[src/rtl/sample_pacer_pkg.sv]
// Shared types and default widths for the sample pacer and its edge divider.
package sample_pacer_pkg;

    typedef enum logic {
        IDLE = 1'b0,
        REQ  = 1'b1
    } state_t;

    localparam int unsigned DATA_W_DEFAULT  = 16;
    localparam int unsigned DIV_W_DEFAULT   = 8;
    localparam int unsigned CNT_W_DEFAULT   = 16;
    localparam int unsigned TIMEOUT_DEFAULT = 255;

endpackage

[src/rtl/sample_pacer_rise_divider.sv]
// rise_divider: rising-edge detect on a synchronized level, divided by (div+1)
// into single-cycle ticks. Reusable by any sample-rate consumer.
module rise_divider
    import sample_pacer_pkg::*;
#(
    parameter int unsigned DIV_W = DIV_W_DEFAULT
) (
    input  logic             clk,
    input  logic             reset_n,
    input  logic             pulse_sync,
    input  logic             enable,
    input  logic [DIV_W-1:0] div,
    output logic             tick
);

    logic             prev;
    logic             primed;
    logic [DIV_W-1:0] cnt;
    logic             rise;
    logic             wrap;

    // primed masks the first cycle after reset so a level already high at
    // release is not mistaken for a fresh edge.
    assign rise = pulse_sync & ~prev & primed;
    assign wrap = (cnt >= div);
    assign tick = enable & rise & wrap;

    always_ff @(posedge clk or negedge reset_n) begin
        if (!reset_n) begin
            prev   <= 1'b0;
            primed <= 1'b0;
            cnt    <= '0;
        end else begin
            prev   <= pulse_sync;
            primed <= 1'b1;
            if (!enable) begin
                cnt <= '0;
            end else if (rise) begin
                cnt <= wrap ? '0 : cnt + 1'b1;
            end
        end
    end

endmodule

[src/rtl/sample_pacer.sv]
// sample_pacer: divides sample-clock edges into ticks and fetches one sample per
// tick over a req/ack handshake. Optional REQ timeout: SAMPLE_PACER_TIMEOUT_EN.
module sample_pacer
    import sample_pacer_pkg::*;
#(
    parameter int unsigned DATA_W  = DATA_W_DEFAULT,
    parameter int unsigned DIV_W   = DIV_W_DEFAULT,
    parameter int unsigned CNT_W   = CNT_W_DEFAULT
`ifdef SAMPLE_PACER_TIMEOUT_EN
    ,
    parameter int unsigned TIMEOUT = TIMEOUT_DEFAULT
`endif
) (
    input  logic              clk,
    input  logic              reset_n,
    input  logic              pulse_sync,
    input  logic              enable,
    input  logic [DIV_W-1:0]  div,
    output logic              req,
    input  logic              ack,
    input  logic [DATA_W-1:0] sample_in,
    output logic [DATA_W-1:0] sample_out,
    output logic              sample_valid,
    output logic              overrun,
    input  logic              clr_overrun,
    output logic [CNT_W-1:0]  tick_count
`ifdef SAMPLE_PACER_TIMEOUT_EN
    ,
    output logic              timeout_err
`endif
);

    state_t state;
    state_t state_next;
    logic   tick;
    logic   capture;
    logic   drop;
    logic   expire;

    rise_divider #(
        .DIV_W(DIV_W)
    ) u_rise_divider (
        .clk       (clk),
        .reset_n   (reset_n),
        .pulse_sync(pulse_sync),
        .enable    (enable),
        .div       (div),
        .tick      (tick)
    );

    assign req = (state == REQ);

`ifdef SAMPLE_PACER_TIMEOUT_EN
    localparam int unsigned WAIT_W = $clog2(TIMEOUT + 1);
    logic [WAIT_W-1:0] wait_cnt;
    logic              wait_done;

    assign wait_done = (wait_cnt == WAIT_W'(TIMEOUT - 1));

    // Counter idles at 0 and is cleared on every capture, so each fetch
    // (including tick+ack re-entry) starts a fresh wait window.
    always_ff @(posedge clk or negedge reset_n) begin
        if (!reset_n) begin
            wait_cnt    <= '0;
            timeout_err <= 1'b0;
        end else begin
            if (state != REQ || capture || expire) begin
                wait_cnt <= '0;
            end else begin
                wait_cnt <= wait_cnt + 1'b1;
            end
            if (expire) begin
                timeout_err <= 1'b1;
            end else if (clr_overrun) begin
                timeout_err <= 1'b0;
            end
        end
    end
`endif

    always_comb begin
        state_next = state;
        capture    = 1'b0;
        drop       = 1'b0;
        expire     = 1'b0;
        case (state)
            IDLE: begin
                if (tick) begin
                    state_next = REQ;
                end
            end
            REQ: begin
                if (ack) begin
                    capture    = 1'b1;
                    state_next = tick ? REQ : IDLE;
                end else begin
                    drop = tick;
`ifdef SAMPLE_PACER_TIMEOUT_EN
                    if (wait_done) begin
                        expire     = 1'b1;
                        state_next = IDLE;
                    end
`endif
                end
            end
            default: state_next = IDLE;
        endcase
    end

    always_ff @(posedge clk or negedge reset_n) begin
        if (!reset_n) begin
            state        <= IDLE;
            sample_out   <= '0;
            sample_valid <= 1'b0;
            overrun      <= 1'b0;
            tick_count   <= '0;
        end else begin
            state        <= state_next;
            sample_valid <= capture;
            if (capture) begin
                sample_out <= sample_in;
            end
            if (tick) begin
                tick_count <= tick_count + 1'b1;
            end
            if (drop) begin
                overrun <= 1'b1;
            end else if (clr_overrun) begin
                overrun <= 1'b0;
            end
        end
    end

endmodule
[config.mk]
export PLATFORM = asap7
export DESIGN_NAME = sample_pacer
export DESIGN_NICKNAME = d
export VERILOG_FILES = /design/src/rtl/sample_pacer_pkg.sv /design/src/rtl/sample_pacer_rise_divider.sv /design/src/rtl/sample_pacer.sv
export SDC_FILE = /design/constraint.sdc
export NUM_CORES = 1
export LEC_CHECK = 0
export ABC_AREA = 1
export BUFFER_PORTS_ARGS = -buffer_cell BUFx4_ASAP7_75t_R
export CAP_MARGIN = 40
export CORE_ASPECT_RATIO = 1.1
export CORE_MARGIN = 0.75
export CORE_UTILIZATION = 56
export CORNER = BC
export DETAILED_ROUTE_END_ITERATION = 8
export PLACE_DENSITY = 0.9
export RECOVER_POWER = 25
export SYNTH_ARGS = -nofsm -noshare
export SYNTH_HDL_FRONTEND = slang
export SYNTH_SLANG_ARGS = --single-unit
[constraint.sdc]
# times in ps, capacitances in fF
create_clock -name clk -period 205 [get_ports clk]
set_input_delay 30.75 -clock clk [delete_from_list [all_inputs] [get_ports clk]]
set_output_delay 30.75 -clock clk [all_outputs]
set_load 2 [all_outputs]
==> impl_summary.log, run 1 <==
INFO  metric hold_path.class = input port to flip-flop
INFO  metric hold_viol = 0
INFO  metric finalSetupViolCount = 0
INFO  metric detail_route.iter0.violations = 35
INFO  metric wire_length_of_the_first_global_routing_pass = 1151 um
INFO  metric fin_tns_setup = 0 ps
INFO  metric synth_seq_cells = 45
INFO  metric number_of_placed_instances_taps_included = 468
INFO  metric total_wirelength_of_the_detailed_routed_design = 700 um
INFO  metric timing.critical_path.required = 232 ps
INFO  metric synthArstFlopShare = 1.000
INFO  metric routed-via-count = 2752
INFO  metric power_density = 11970 mW/mm^2
INFO  metric maximum_number_of_pins_on_one_net_before_global_route_repair = 46
INFO  metric worstSetupPathType = flip-flop to flip-flop
INFO  metric start_kind = flip-flop
INFO  metric route.detailed.vias_per_inst = 5.560
INFO  metric clkLatencyLatePin = 41 ps
INFO  metric critical_path_buf_inv_count = 3
INFO  metric yosys_most_used_dff = DFFASRHQNx1_ASAP7_75t_R
INFO  metric die_width = 9.545 um
INFO  metric n_antenna_cell = 0
INFO  metric finalHoldWorstSlack = 5.029 ps
INFO  metric worstReg2RegEnd = tick_count[3]$_DFFE_PN0P_
INFO  metric gr-total-overflow = 0
INFO  metric worst_hold_start = sample_in[8]
INFO  metric remaining_drc_errors = 0
INFO  metric static_leakage_power = 31.00 nW
INFO  metric io_pins = 65
INFO  metric detail_route.wl_per_cell = 1.414 um
INFO  metric clock_buffers_created_by_tritoncts = 5
INFO  metric nNetsFinal = 460
INFO  metric layoutNonFillerInstCount = 495
INFO  metric grt_use_total = 0.09069
INFO  metric fraction_of_final_layout_cells_with_drive_strength_greater_than_1 = 0.3179
INFO  metric achievable-frequency = 5.077 GHz
INFO  metric min_period_over_period = 0.9608
INFO  metric place.gp.congestion = 0.5284
INFO  metric synth_area = 39.88 um^2
INFO  metric tritoncts_clock_tree = done
INFO  metric clock-root-buffer = BUFx2_ASAP7_75t_R
INFO  metric r2r_start = u_rise_divider.cnt[5]$_DFFE_PN0P_
INFO  metric timing.critical_path.cells = NAND2x1, INVx1, NOR2x1, NAND2x1, NOR2x1, OAI21x1, AOI21x1, BUFx6f, BUFx3, OAI21x1
INFO  metric timing.reg2reg.setup_slack = 8 ps
INFO  metric timing_max_transition_violations_final = 0
INFO  metric areaGrowthSynthToFinish = 32.91%
INFO  metric cts_max_path_buffers = 2
INFO  metric critPathSlowestCell = DFFASRHQNx1_ASAP7_75t_R
INFO  metric antenna_violating_nets_post_route = 0
INFO  metric worst_pin_slew = 152.0 ps
INFO  metric worst_r2r_path_depth = 10
INFO  metric utilization = 0.7675
INFO  metric floorplan.die_area = 98.79 um^2
INFO  metric timing.final.crit_period = 197.0 ps
INFO  metric dp.final_hpwl = 554.4 um
INFO  metric path_max_fanout = 11
INFO  metric rows = 32
INFO  metric clock-sinks = 45
INFO  metric critical-path-max-stage-delay = 53 ps
INFO  metric cts.htree.levels = 2
INFO  metric hold_path_end = sample_out[8]$_DFFE_PN0P_
INFO  metric synthDistinctLibCells = 27
INFO  metric height_of_the_die = 10.35 um
INFO  metric skew = 4.649 ps
INFO  metric endpoint_kind = flip-flop
INFO  metric vdd.ir_drop.worst = 5.943 mV
INFO  metric number_of_global_route_vias_before_repair = 2779
INFO  metric drt_first_pass_iters = 3
INFO  metric post-layout-total-power = 0.6343 mW
INFO  metric floorplan.initialDensity = 0.5775
INFO  metric post_synth.cell_area_avg = 0.1385 um^2
INFO  metric timing.max_slew.rel_slack = 0.5250
INFO  metric critical_path.top_delay_family = flip-flops
INFO  metric place.port_buffers = 64
INFO  metric drv_cap = 0
INFO  metric cts.reportedPaths.clkPinSlew = 32 ps
INFO  metric ys_seq_area_frac = 0.4278
INFO  metric run_status = complete, no violations
INFO  metric netlist_instances = 288
INFO  metric worstPathArrival = 224 ps
INFO  metric timing.hold.worst_path_depth = 2
INFO  metric synth.yosys.warnings = 1
INFO  metric core_region_area = 69.05 um^2
INFO  metric cts_resized = 0
## layer usage
metal / part of all wire / routed length (um) / global-route usage
M2: 0.31 / 218 / 0.1749
M3: 0.56 / 394 / 0.2034
M4: 0.080 / 56 / 0.02875
M5: 0.044 / 31 / 0.03183
M6: 0 / 0 / 0
M7: 0 / 0 / 0
## how the worst max path moves through the flow
| stage | startpoint | end | slack (ps) | cells past startpoint |
|---|---|---|---|---|
| after floorplan | u_rise_divider.cnt[5]$_DFFE_PN0P_ | tick_count[9]$_DFFE_PN0P_ | 15 | 10 |
| after global placement | u_rise_divider.cnt[1]$_DFFE_PN0P_ | u_rise_divider.cnt[5]$_DFFE_PN0P_ | 17 | 7 |
| after detailed placement | u_rise_divider.cnt[2]$_DFFE_PN0P_ | u_rise_divider.cnt[5]$_DFFE_PN0P_ | 13 | 9 |
| after CTS | u_rise_divider.cnt[5]$_DFFE_PN0P_ | tick_count[4]$_DFFE_PN0P_ | 7 | 10 |
| after global routing | u_rise_divider.cnt[5]$_DFFE_PN0P_ | tick_count[4]$_DFFE_PN0P_ | -0.04 | 10 |
| final | u_rise_divider.cnt[5]$_DFFE_PN0P_ | tick_count[3]$_DFFE_PN0P_ | 8 | 10 |
## cells in the final DEF, fill, tap and decap left out, drive strengths merged, types with 2 or more instances in the layout
| master | synthesis | final |
|---|---|---|
| NAND2 | 32 | 32 |
| OAI21 | 27 | 27 |
| BUF | 8 | 104 |
| AO21 | 18 | 18 |
| NAND3 | 4 | 4 |
| AOI22 | 2 | 2 |
| OA21 | 3 | 3 |
| AND3 | 2 | 2 |
| XOR2 | 20 | 20 |
| NOR2 | 49 | 49 |
| AOI21 | 6 | 6 |
| TIEHI | 1 | 46 |
| XNOR2 | 3 | 3 |
| NOR3 | 7 | 7 |
| DFFASRHQN | 45 | 45 |
| INV | 57 | 59 |
## flip-flops by register name (all words and copies together), names as in the netlist
register and count:
overrun 1, req 1, sample_out 16, sample_valid 1, tick_count 16, u_rise_divider.cnt 8, u_rise_divider.prev 1, u_rise_divider.primed 1
## kinds of logic after synthesis
| logic type | Yosys count | share of synthesized area |
|---|---|---|
| other | 1 | 0.001097 |
| AO/OA/AOI/OAI | 57 | 0.1547 |
| flip-flops | 45 | 0.4278 |
| buffers and inverters | 65 | 0.08556 |
| XOR/XNOR | 23 | 0.09324 |
| AND/OR/NAND/NOR | 97 | 0.2377 |
## cell type report
type	count	area [um^2]
Fill cell	347	16.05
Sequential cell	45	17.06
Tap cell	64	1.866
Clock inverter	2	0.1895
Inverter	57	2.552
Tie cell	46	2.012
Timing Repair Buffer	98	9.360
Clock buffer	6	0.5978
Multi-Input combinational cell	177	19.36
## timing repair
item                                    in CTS  in global routing
endpoints found under the setup margin       0                  8
hold endpoints to repair                     2                 14
hold buffers                                 2                 14
setup buffers                                0                  3
## Yosys cell counts, types with 3 or more instances
library cell             instances  area share
INVx1_ASAP7_75t_R               55       0.060
NOR2x1_ASAP7_75t_R              46        0.10
DFFASRHQNx1_ASAP7_75t_R         45        0.43
NAND2x1_ASAP7_75t_R             32       0.070
OAI21x1_ASAP7_75t_R             27       0.079
XOR2x2_ASAP7_75t_R              20       0.080
AO21x1_ASAP7_75t_R              18       0.039
NOR3x1_ASAP7_75t_R               7       0.028
AOI21x1_ASAP7_75t_R              6       0.018
NAND3x1_ASAP7_75t_R              4       0.016
BUFx2_ASAP7_75t_R                3      0.0055
BUFx6f_ASAP7_75t_R               3       0.011
NOR2x2_ASAP7_75t_R               3       0.011
OA21x2_ASAP7_75t_R               3      0.0077
## per-stage QoR
stage	setup slack (ps)	instance area (um^2)
finish	8.027	53.00
global route	-0.04163	53.00
CTS	7.345	51.69
detailed placement	12.88	50.75
global placement	16.64	50.75
floorplan	14.54	41.84
## power breakdown
part	switching [mW]	internal [mW]
sequential	0.0180	0.263
combinational	0.0763	0.0853
clock	0.118	0.0747
Note: power is estimated with default switching activity, not from simulation.
==> run 2: changes to the inputs <==
--- a/config.mk
+++ b/config.mk
@@ -13,6 +13,7 @@
 export CORE_UTILIZATION = 56
 export CORNER = BC
 export DETAILED_ROUTE_END_ITERATION = 8
+export MAX_ROUTING_LAYER = M5
 export PLACE_DENSITY = 0.9
 export RECOVER_POWER = 25
 export SYNTH_ARGS = -nofsm -noshare
==> impl_summary.log, run 2 (synthesized netlist as in run 1, its figures left out) <==
INFO  metric tritoncts_clock_tree = done (unchanged)
INFO  metric r2r_start = u_rise_divider.cnt[2]$_DFFE_PN0P_ (was u_rise_divider.cnt[5]$_DFFE_PN0P_)
INFO  metric detail_route.wl_per_cell = 1.410 um (was 1.414 um)
INFO  metric timing.final.crit_period = 197.3 ps (was 197.0 ps)
INFO  metric clock-root-buffer = BUFx2_ASAP7_75t_R (unchanged)
INFO  metric timing_max_transition_violations_final = 0 (unchanged)
INFO  metric drt_first_pass_iters = 2 (was 3)
INFO  metric cts_resized = 0 (unchanged)
INFO  metric power_density = 11520 mW/mm^2 (was 11970 mW/mm^2)
INFO  metric power_switching_share = 0.3441 (was 0.3338)
INFO  metric layoutNonFillerInstCount = 480 (was 495)
INFO  metric antenna_violating_nets_post_route = 0 (unchanged)
INFO  metric place.port_buffers = 64 (unchanged)
INFO  metric clkLatencyLatePin = 41 ps (about the same)
INFO  metric min_period_over_period = 0.9625 (was 0.9608)
INFO  metric top_regs = sample_out: 16 flops, tick_count: 16 flops, u_rise_divider.cnt: 8 flops (unchanged)
INFO  metric path_max_fanout = 7 (was 11)
INFO  metric share_comb_of_total_power = 0.262 (was 0.255)
INFO  metric grt_setup_unrepaired = no
INFO  metric hold_viol = 0 (unchanged)
INFO  metric gr-total-overflow = 0 (unchanged)
INFO  metric total_wirelength_of_the_detailed_routed_design = 677 um (was 700 um)
INFO  metric cellInternalPower = 0.3902 mW (was 0.4225 mW)
INFO  metric achievable-frequency = 5.068 GHz (was 5.077 GHz)
INFO  metric static_leakage_power = 30.03 nW (was 31.00 nW)
INFO  metric cp-startpoint = u_rise_divider.cnt[2]$_DFFE_PN0P_ (was u_rise_divider.cnt[5]$_DFFE_PN0P_)
INFO  metric finalSetupViolCount = 0 (unchanged)
INFO  metric mostFrequentLayoutCell = BUFx4_ASAP7_75t_R (unchanged)
INFO  metric timing.reg2reg.setup_slack = 8 ps (about the same)
INFO  metric clock_buffers_created_by_tritoncts = 5 (unchanged)
INFO  metric worstReg2RegEnd = u_rise_divider.cnt[5]$_DFFE_PN0P_ (was tick_count[3]$_DFFE_PN0P_)
INFO  metric drv_cap = 0 (unchanged)
INFO  metric utilization = 0.7481 (was 0.7675)
INFO  metric number_of_global_route_vias_before_repair = 2736 (was 2779)
INFO  metric maximum_number_of_pins_on_one_net_before_global_route_repair = 46 (unchanged)
INFO  metric worstSetupPathType = flip-flop to flip-flop (unchanged)
INFO  metric placement.cell_area = 50.75 um^2 (unchanged)
INFO  metric routed-via-count = 2688 (was 2752)
INFO  metric run_status = complete, no violations (unchanged)
INFO  metric detail_route.iter0.violations = 66 (was 35)
INFO  metric nNetsFinal = 445 (was 460)
INFO  metric height_of_the_die = 10.35 um (unchanged)
INFO  metric floorplan.initialDensity = 0.5775 (unchanged)
INFO  metric worst_hold_start = pulse_sync (was sample_in[8])
INFO  metric core_region_area = 69.05 um^2 (unchanged)
INFO  metric worst_r2r_path_depth = 9 (was 10)
INFO  metric rows = 32 (unchanged)
INFO  metric p_clk_frac = 0.267 (was 0.303)
INFO  metric io_pins = 65 (unchanged)
INFO  metric pwr-share-seq = 0.471 (was 0.442)
INFO  metric worst_pin_slew = 150.6 ps (was 152.0 ps)
INFO  metric critical_path.endpoint = u_rise_divider.cnt[5]$_DFFE_PN0P_ (was tick_count[3]$_DFFE_PN0P_)
INFO  metric route.detailed.vias_per_inst = 5.600 (was 5.560)
INFO  metric skew = 3.667 ps (was 4.649 ps)
INFO  metric post-place-ws = 13.93 ps (was 12.88 ps)
INFO  metric number_of_placed_instances_taps_included = 468 (unchanged)
INFO  metric cts.reportedPaths.clkPinSlew = 31 ps (was 32 ps)
INFO  metric floorplan.die_area = 98.79 um^2 (unchanged)
INFO  metric timing.max_slew.rel_slack = 0.5294 (was 0.5250)
INFO  metric top_library_cells_by_usage_in_the_layout_fill_and_taps_aside = 63 x BUFx4_ASAP7_75t_R, 55 x INVx1_ASAP7_75t_R, 46 x NOR2x1_ASAP7_75t_R, 46 x TIEHIx1_ASAP7_75t_R, 45 x DFFASRHQNx1_ASAP7_75t_R (unchanged)
INFO  metric die_width = 9.545 um (unchanged)
INFO  metric power.net_switching = 0.2048 mW (was 0.2118 mW)
INFO  metric n_antenna_cell = 0 (unchanged)
INFO  metric timing.critical_path.required = 241 ps (was 232 ps)
INFO  metric fraction_of_final_layout_cells_with_drive_strength_greater_than_1 = 0.2933 (was 0.3179)
INFO  metric place.gp.congestion = 0.5984 (was 0.5284)
INFO  metric start_kind = flip-flop (unchanged)
INFO  metric wire_length_of_the_first_global_routing_pass = 1161 um (was 1151 um)
INFO  metric areaGrowthSynthToFinish = 29.54% (was 32.91%)
INFO  metric cts_max_path_buffers = 2 (unchanged)
INFO  metric vdd.ir_drop.worst = 3.541 mV (was 5.943 mV)
INFO  metric worstPathArrival = 234 ps (was 224 ps)
INFO  metric cts.htree.levels = 2 (unchanged)
INFO  metric stdcell_area = 51.66 um^2 (was 53.00 um^2)
INFO  metric endpoint_kind = flip-flop (unchanged)
INFO  metric clock-sinks = 45 (unchanged)
INFO  metric hold_path.class = input port to flip-flop (unchanged)
INFO  metric layout_setup_ws = 7.693 ps (was 8.027 ps)
INFO  metric fin_tns_setup = 0 ps (unchanged)
INFO  metric grt_use_total = 0.1183 (was 0.09069)
INFO  metric dp.final_hpwl = 552.8 um (was 554.4 um)
INFO  metric remaining_drc_errors = 0 (unchanged)
run 2: cell types whose count changed in the layout (fill, tap and decap cells not counted), sizes merged:
| cell | delta |
|---|---|
| BUF | -15 |
run 2: how the worst min path moves through the flow:
stage,end,slack (ps),cells after the start
2_1_floorplan,overrun$_DFFE_PN0P_,14,0
3_3_place_gp,u_rise_divider.prev$_DFF_PN0_,38,1
3_5_place_dp,u_rise_divider.prev$_DFF_PN0_,38,1
4_1_cts,u_rise_divider.cnt[2]$_DFFE_PN0P_,0.7,1
5_1_grt,u_rise_divider.prev$_DFF_PN0_,0.3,2
6_report,u_rise_divider.prev$_DFF_PN0_,2,2
run 2: power by group through the flow:
stage,clock (mW),sequential [mW],combinational (mW)
floorplan,0,0.285,0.0946
global route,0.170,0.282,0.163
CTS,0.162,0.280,0.156
finish,0.159,0.280,0.156
detailed placement,0,0.288,0.155
global placement,0,0.287,0.153
run 2: timing repair:
action	4_1_cts	5_1_grt
hold buffers	1	1
hold endpoints to repair	1	2
setup buffers	0	2
setup endpoints to repair	0	8
run 2: area by class of cell:
| class | count | area (um^2) |
|---|---|---|
| tie | 46 | 2.012 |
| tap | 64 | 1.866 |
| timing repair buffer | 83 | 8.194 |
| fill | 362 | 17.39 |
| multi-input combinational | 177 | 19.36 |
| clock inverter | 2 | 0.1750 |
| inverter | 57 | 2.552 |
| sequential | 45 | 17.06 |
| clock buffer | 6 | 0.4374 |
run 2: metrics by stage:
stage	power [mW]	hold WS, ps
floorplan	0.3794	13.85
global placement	0.4406	37.93
detailed placement	0.4428	37.97
CTS	0.5978	0.7296
global route	0.6146	0.3111
finish	0.5950	2.137
run 2: layer usage:
metal,routed length [um],track usage,vias to the layer above
M7,0,-,-
M6,0,-,0
M5,31,0.03268,0
M4,48,0.02452,39
M3,367,0.2018,140
M2,229,0.1806,1432
M1,-,-,1077
run 2: worst max-delay path, stage by stage (launching register included):
cell	delay, ps
DFFASRHQNx1_ASAP7_75t_R	61
BUFx3_ASAP7_75t_R	22
NOR2x2_ASAP7_75t_R	7
NOR2x1_ASAP7_75t_R	10
NAND2x1_ASAP7_75t_R	10
AOI21x1_ASAP7_75t_R	9
OAI21x1_ASAP7_75t_R	19
INVx4_ASAP7_75t_R	7
OAI21x1_ASAP7_75t_R	31
NOR2x2_ASAP7_75t_R	15
==> run 3: changes to the inputs <==
--- a/config.mk
+++ b/config.mk
@@ -6,10 +6,9 @@
 export NUM_CORES = 1
 export LEC_CHECK = 0
 export ABC_AREA = 1
-export BUFFER_PORTS_ARGS = -buffer_cell BUFx4_ASAP7_75t_R
+export BUFFER_PORTS_ARGS = -buffer_cell BUFx2_ASAP7_75t_R
 export CAP_MARGIN = 40
 export CORE_ASPECT_RATIO = 1.1
-export CORE_MARGIN = 0.75
 export CORE_UTILIZATION = 56
 export CORNER = BC
 export DETAILED_ROUTE_END_ITERATION = 8
==> impl_summary.log, run 3 (synthesized netlist as in run 1, its figures left out) <==
INFO  metric top_library_cells_by_usage_in_the_layout_fill_and_taps_aside = 88 x BUFx2_ASAP7_75t_R, 54 x INVx1_ASAP7_75t_R, 46 x NOR2x1_ASAP7_75t_R, 46 x TIEHIx1_ASAP7_75t_R, 45 x DFFASRHQNx1_ASAP7_75t_R (was 63 x BUFx4_ASAP7_75t_R, 55 x INVx1_ASAP7_75t_R, 46 x NOR2x1_ASAP7_75t_R, 46 x TIEHIx1_ASAP7_75t_R, 45 x DFFASRHQNx1_ASAP7_75t_R)
INFO  metric mostFrequentLayoutCell = BUFx2_ASAP7_75t_R (was BUFx4_ASAP7_75t_R)
INFO  metric static_leakage_power = 29.09 nW (was 30.03 nW)
INFO  metric endpoint_kind = flip-flop (unchanged)
INFO  metric grt_use_total = 0.1117 (was 0.1183)
INFO  metric timing.reg2reg.setup_slack = -0.8 ps (was 8 ps)
INFO  metric maximum_number_of_pins_on_one_net_before_global_route_repair = 46 (unchanged)
INFO  metric height_of_the_die = 10.85 um (was 10.35 um)
INFO  metric path_max_fanout = 7 (unchanged)
INFO  metric run_status = finished, violations left (was complete, no violations)
INFO  metric utilization = 0.7546 (was 0.7481)
INFO  metric nNetsFinal = 466 (was 445)
INFO  metric route.detailed.vias_per_inst = 5.603 (was 5.600)
INFO  metric critical_path.top_delay_family = flip-flops (unchanged)
INFO  metric clkLatencyLatePin = 43 ps (was 41 ps)
INFO  metric grt_setup_unrepaired = yes (was no)
INFO  metric number_of_placed_instances_taps_included = 465 (was 468)
INFO  metric timing.max_slew.rel_slack = 0.5086 (was 0.5294)
INFO  metric critical-path-max-stage-delay = 59 ps (was 61 ps)
INFO  metric hold_path.class = input port to asynchronous set/reset pin (was input port to flip-flop)
INFO  metric timing.critical_path.required = 236 ps (was 241 ps)
INFO  metric cp-startpoint = u_rise_divider.cnt[5]$_DFFE_PN0P_ (was u_rise_divider.cnt[2]$_DFFE_PN0P_)
INFO  metric gr-total-overflow = 0 (unchanged)
INFO  metric layout_setup_ws = -0.8274 ps (was 7.693 ps)
INFO  metric floorplan.initialDensity = 0.5775 (unchanged)
INFO  metric start_kind = flip-flop (unchanged)
INFO  metric violations = setup timing
INFO  metric timing.critical_path.cells = NAND2x1, INVx2, NOR2x1, NAND2x1, NOR2x1, OAI21x1, AOI21x1, BUFx6f, XOR2x2 (was BUFx3, NOR2x2, NOR2x1, NAND2x1, AOI21x1, OAI21x1, INVx4, OAI21x1, NOR2x2)
INFO  metric placement.cell_area = 48.62 um^2 (was 50.75 um^2)
INFO  metric detail_route.iter0.violations = 31 (was 66)
INFO  metric clock-root-buffer = BUFx2_ASAP7_75t_R (unchanged)
INFO  metric vdd.ir_drop.worst = 3.376 mV (was 3.541 mV)
INFO  metric finalSetupViolCount = 1 (was 0)
INFO  metric worst_pin_slew = 157.3 ps (was 150.6 ps)
INFO  metric place.port_buffers = 64 (unchanged)
INFO  metric clock-sinks = 45 (unchanged)
INFO  metric hold_viol = 0 (unchanged)
INFO  metric core_region_area = 69.05 um^2 (unchanged)
INFO  metric worstReg2RegEnd = tick_count[0]$_DFFE_PN0P_ (was u_rise_divider.cnt[5]$_DFFE_PN0P_)
INFO  metric io_pins = 65 (unchanged)
INFO  metric areaGrowthSynthToFinish = 30.68% (was 29.54%)
INFO  metric antenna_violating_nets_post_route = 0 (unchanged)
INFO  metric fraction_of_final_layout_cells_with_drive_strength_greater_than_1 = 0.3318 (was 0.2933)
INFO  metric top_regs = sample_out: 16 flops, tick_count: 16 flops, u_rise_divider.cnt: 8 flops (unchanged)
INFO  metric fin_tns_setup = -0.8274 ps (was 0 ps)
INFO  metric worst_r2r_path_depth = 9 (unchanged)
INFO  metric worstSetupPathType = flip-flop to flip-flop (unchanged)
INFO  metric critPathSlowestCell = DFFASRHQNx1_ASAP7_75t_R (unchanged)
INFO  metric place.gp.congestion = 0.6000 (was 0.5984)
INFO  metric routed-via-count = 2807 (was 2688)
INFO  metric multi_input_area = 19.49 um^2 (was 19.36 um^2)
INFO  metric floorplan.die_area = 109.0 um^2 (was 98.79 um^2)
INFO  metric worstPathArrival = 236 ps (was 234 ps)
INFO  metric dp.final_hpwl = 562.1 um (was 552.8 um)
INFO  metric drt_first_pass_iters = 3 (was 2)
INFO  metric cts.htree.levels = 2 (unchanged)
INFO  metric r2r_start = u_rise_divider.cnt[5]$_DFFE_PN0P_ (was u_rise_divider.cnt[2]$_DFFE_PN0P_)
INFO  metric achievable-frequency = 4.858 GHz (was 5.068 GHz)
INFO  metric layoutNonFillerInstCount = 501 (was 480)
INFO  metric total_of_fill_cells_in_the_finished_design = 346 (was 362)
INFO  metric n_antenna_cell = 0 (unchanged)
INFO  metric stdcell_area = 52.11 um^2 (was 51.66 um^2)
INFO  metric detail_route.wl_per_cell = 1.507 um (was 1.410 um)
INFO  metric rows = 32 (unchanged)
INFO  metric drv_cap = 0 (unchanged)
INFO  metric total_wirelength_of_the_detailed_routed_design = 755 um (was 677 um)
INFO  metric wire_length_of_the_first_global_routing_pass = 1205 um (was 1161 um)
INFO  metric min_period_over_period = 1.004 (was 0.9625)
INFO  metric clock_buffers_created_by_tritoncts = 5 (unchanged)
INFO  metric skew = 5.462 ps (was 3.667 ps)
INFO  metric die_width = 10.05 um (was 9.545 um)
INFO  metric cts_max_path_buffers = 2 (unchanged)
INFO  metric critical_path_buf_inv_count = 2 (unchanged)
INFO  metric timing.final.crit_period = 205.8 ps (was 197.3 ps)
INFO  metric timing_max_transition_violations_final = 0 (unchanged)
INFO  metric power_density = 11510 mW/mm^2 (was 11520 mW/mm^2)
INFO  metric tritoncts_clock_tree = done (unchanged)
INFO  metric cts.reportedPaths.clkPinSlew = 35 ps (was 31 ps)
INFO  metric seq_area = 17.06 um^2 (unchanged)
INFO  metric remaining_drc_errors = 0 (unchanged)
INFO  metric number_of_global_route_vias_before_repair = 2756 (was 2736)
==> run 3: power breakdown <==
group / switching [mW] / leakage [nW] / internal, mW
Combinational: 0.0792 / 23.5 / 0.0701
Clock: 0.124 / 0.458 / 0.0469
Sequential: 0.0176 / 5.17 / 0.263
Total: 0.220 / 29.1 / 0.380
==> run 3: stage by stage <==
step	hold slack (ps)	setup WS, ps	power (mW)
2_1_floorplan	13.85	14.54	0.3794
3_3_place_gp	33.56	8.325	0.4237
3_5_place_dp	33.66	1.576	0.4260
4_1_cts	0.5896	0.08674	0.5982
5_1_grt	3.611	-6.387	0.6192
6_report	4.454	-0.8274	0.5999
==> run 3: area by class of cell <==
cell class / instances / area share
Timing Repair Buffer: 104 / 0.1581
Multi-Input combinational cell: 177 / 0.3741
Clock inverter: 3 / 0.009793
Tap cell: 64 / 0.03581
Clock buffer: 5 / 0.006995
Tie cell: 46 / 0.03861
Sequential cell: 45 / 0.3274
Inverter: 57 / 0.04924
==> run 3: timing repair <==
action                                 4_1_cts  5_1_grt
pin swaps                                    0        5
setup endpoints to repair                    3       11
gates resized for setup                      1        8
hold buffers                                18        1
gates cloned                                 0        1
endpoints found under the hold margin       17        1
setup buffers                                1        7
==> run 3: layer usage <==
layer  wire length [um]  share of wire  GRT usage
M2                  223           0.30     0.1595
M3                  431           0.57     0.1932
M4                   58          0.077    0.02525
M5                   42          0.056    0.03666
M6                    0              0          -
M7                    0              0          -
==> run 3: worst max-delay path by stage <==
| stage | endpoint | slack [ps] | cells past startpoint |
|---|---|---|---|
| after global placement | tick_count[0]$_DFFE_PN0P_ | 8 | 9 |
| after detailed placement | tick_count[0]$_DFFE_PN0P_ | 2 | 9 |
| after CTS | tick_count[15]$_DFFE_PN0P_ | 0.09 | 10 |
| after global routing | tick_count[0]$_DFFE_PN0P_ | -6 | 9 |
| final | tick_count[0]$_DFFE_PN0P_ | -0.8 | 9 |
| after floorplan | tick_count[9]$_DFFE_PN0P_ | 15 | 10 |
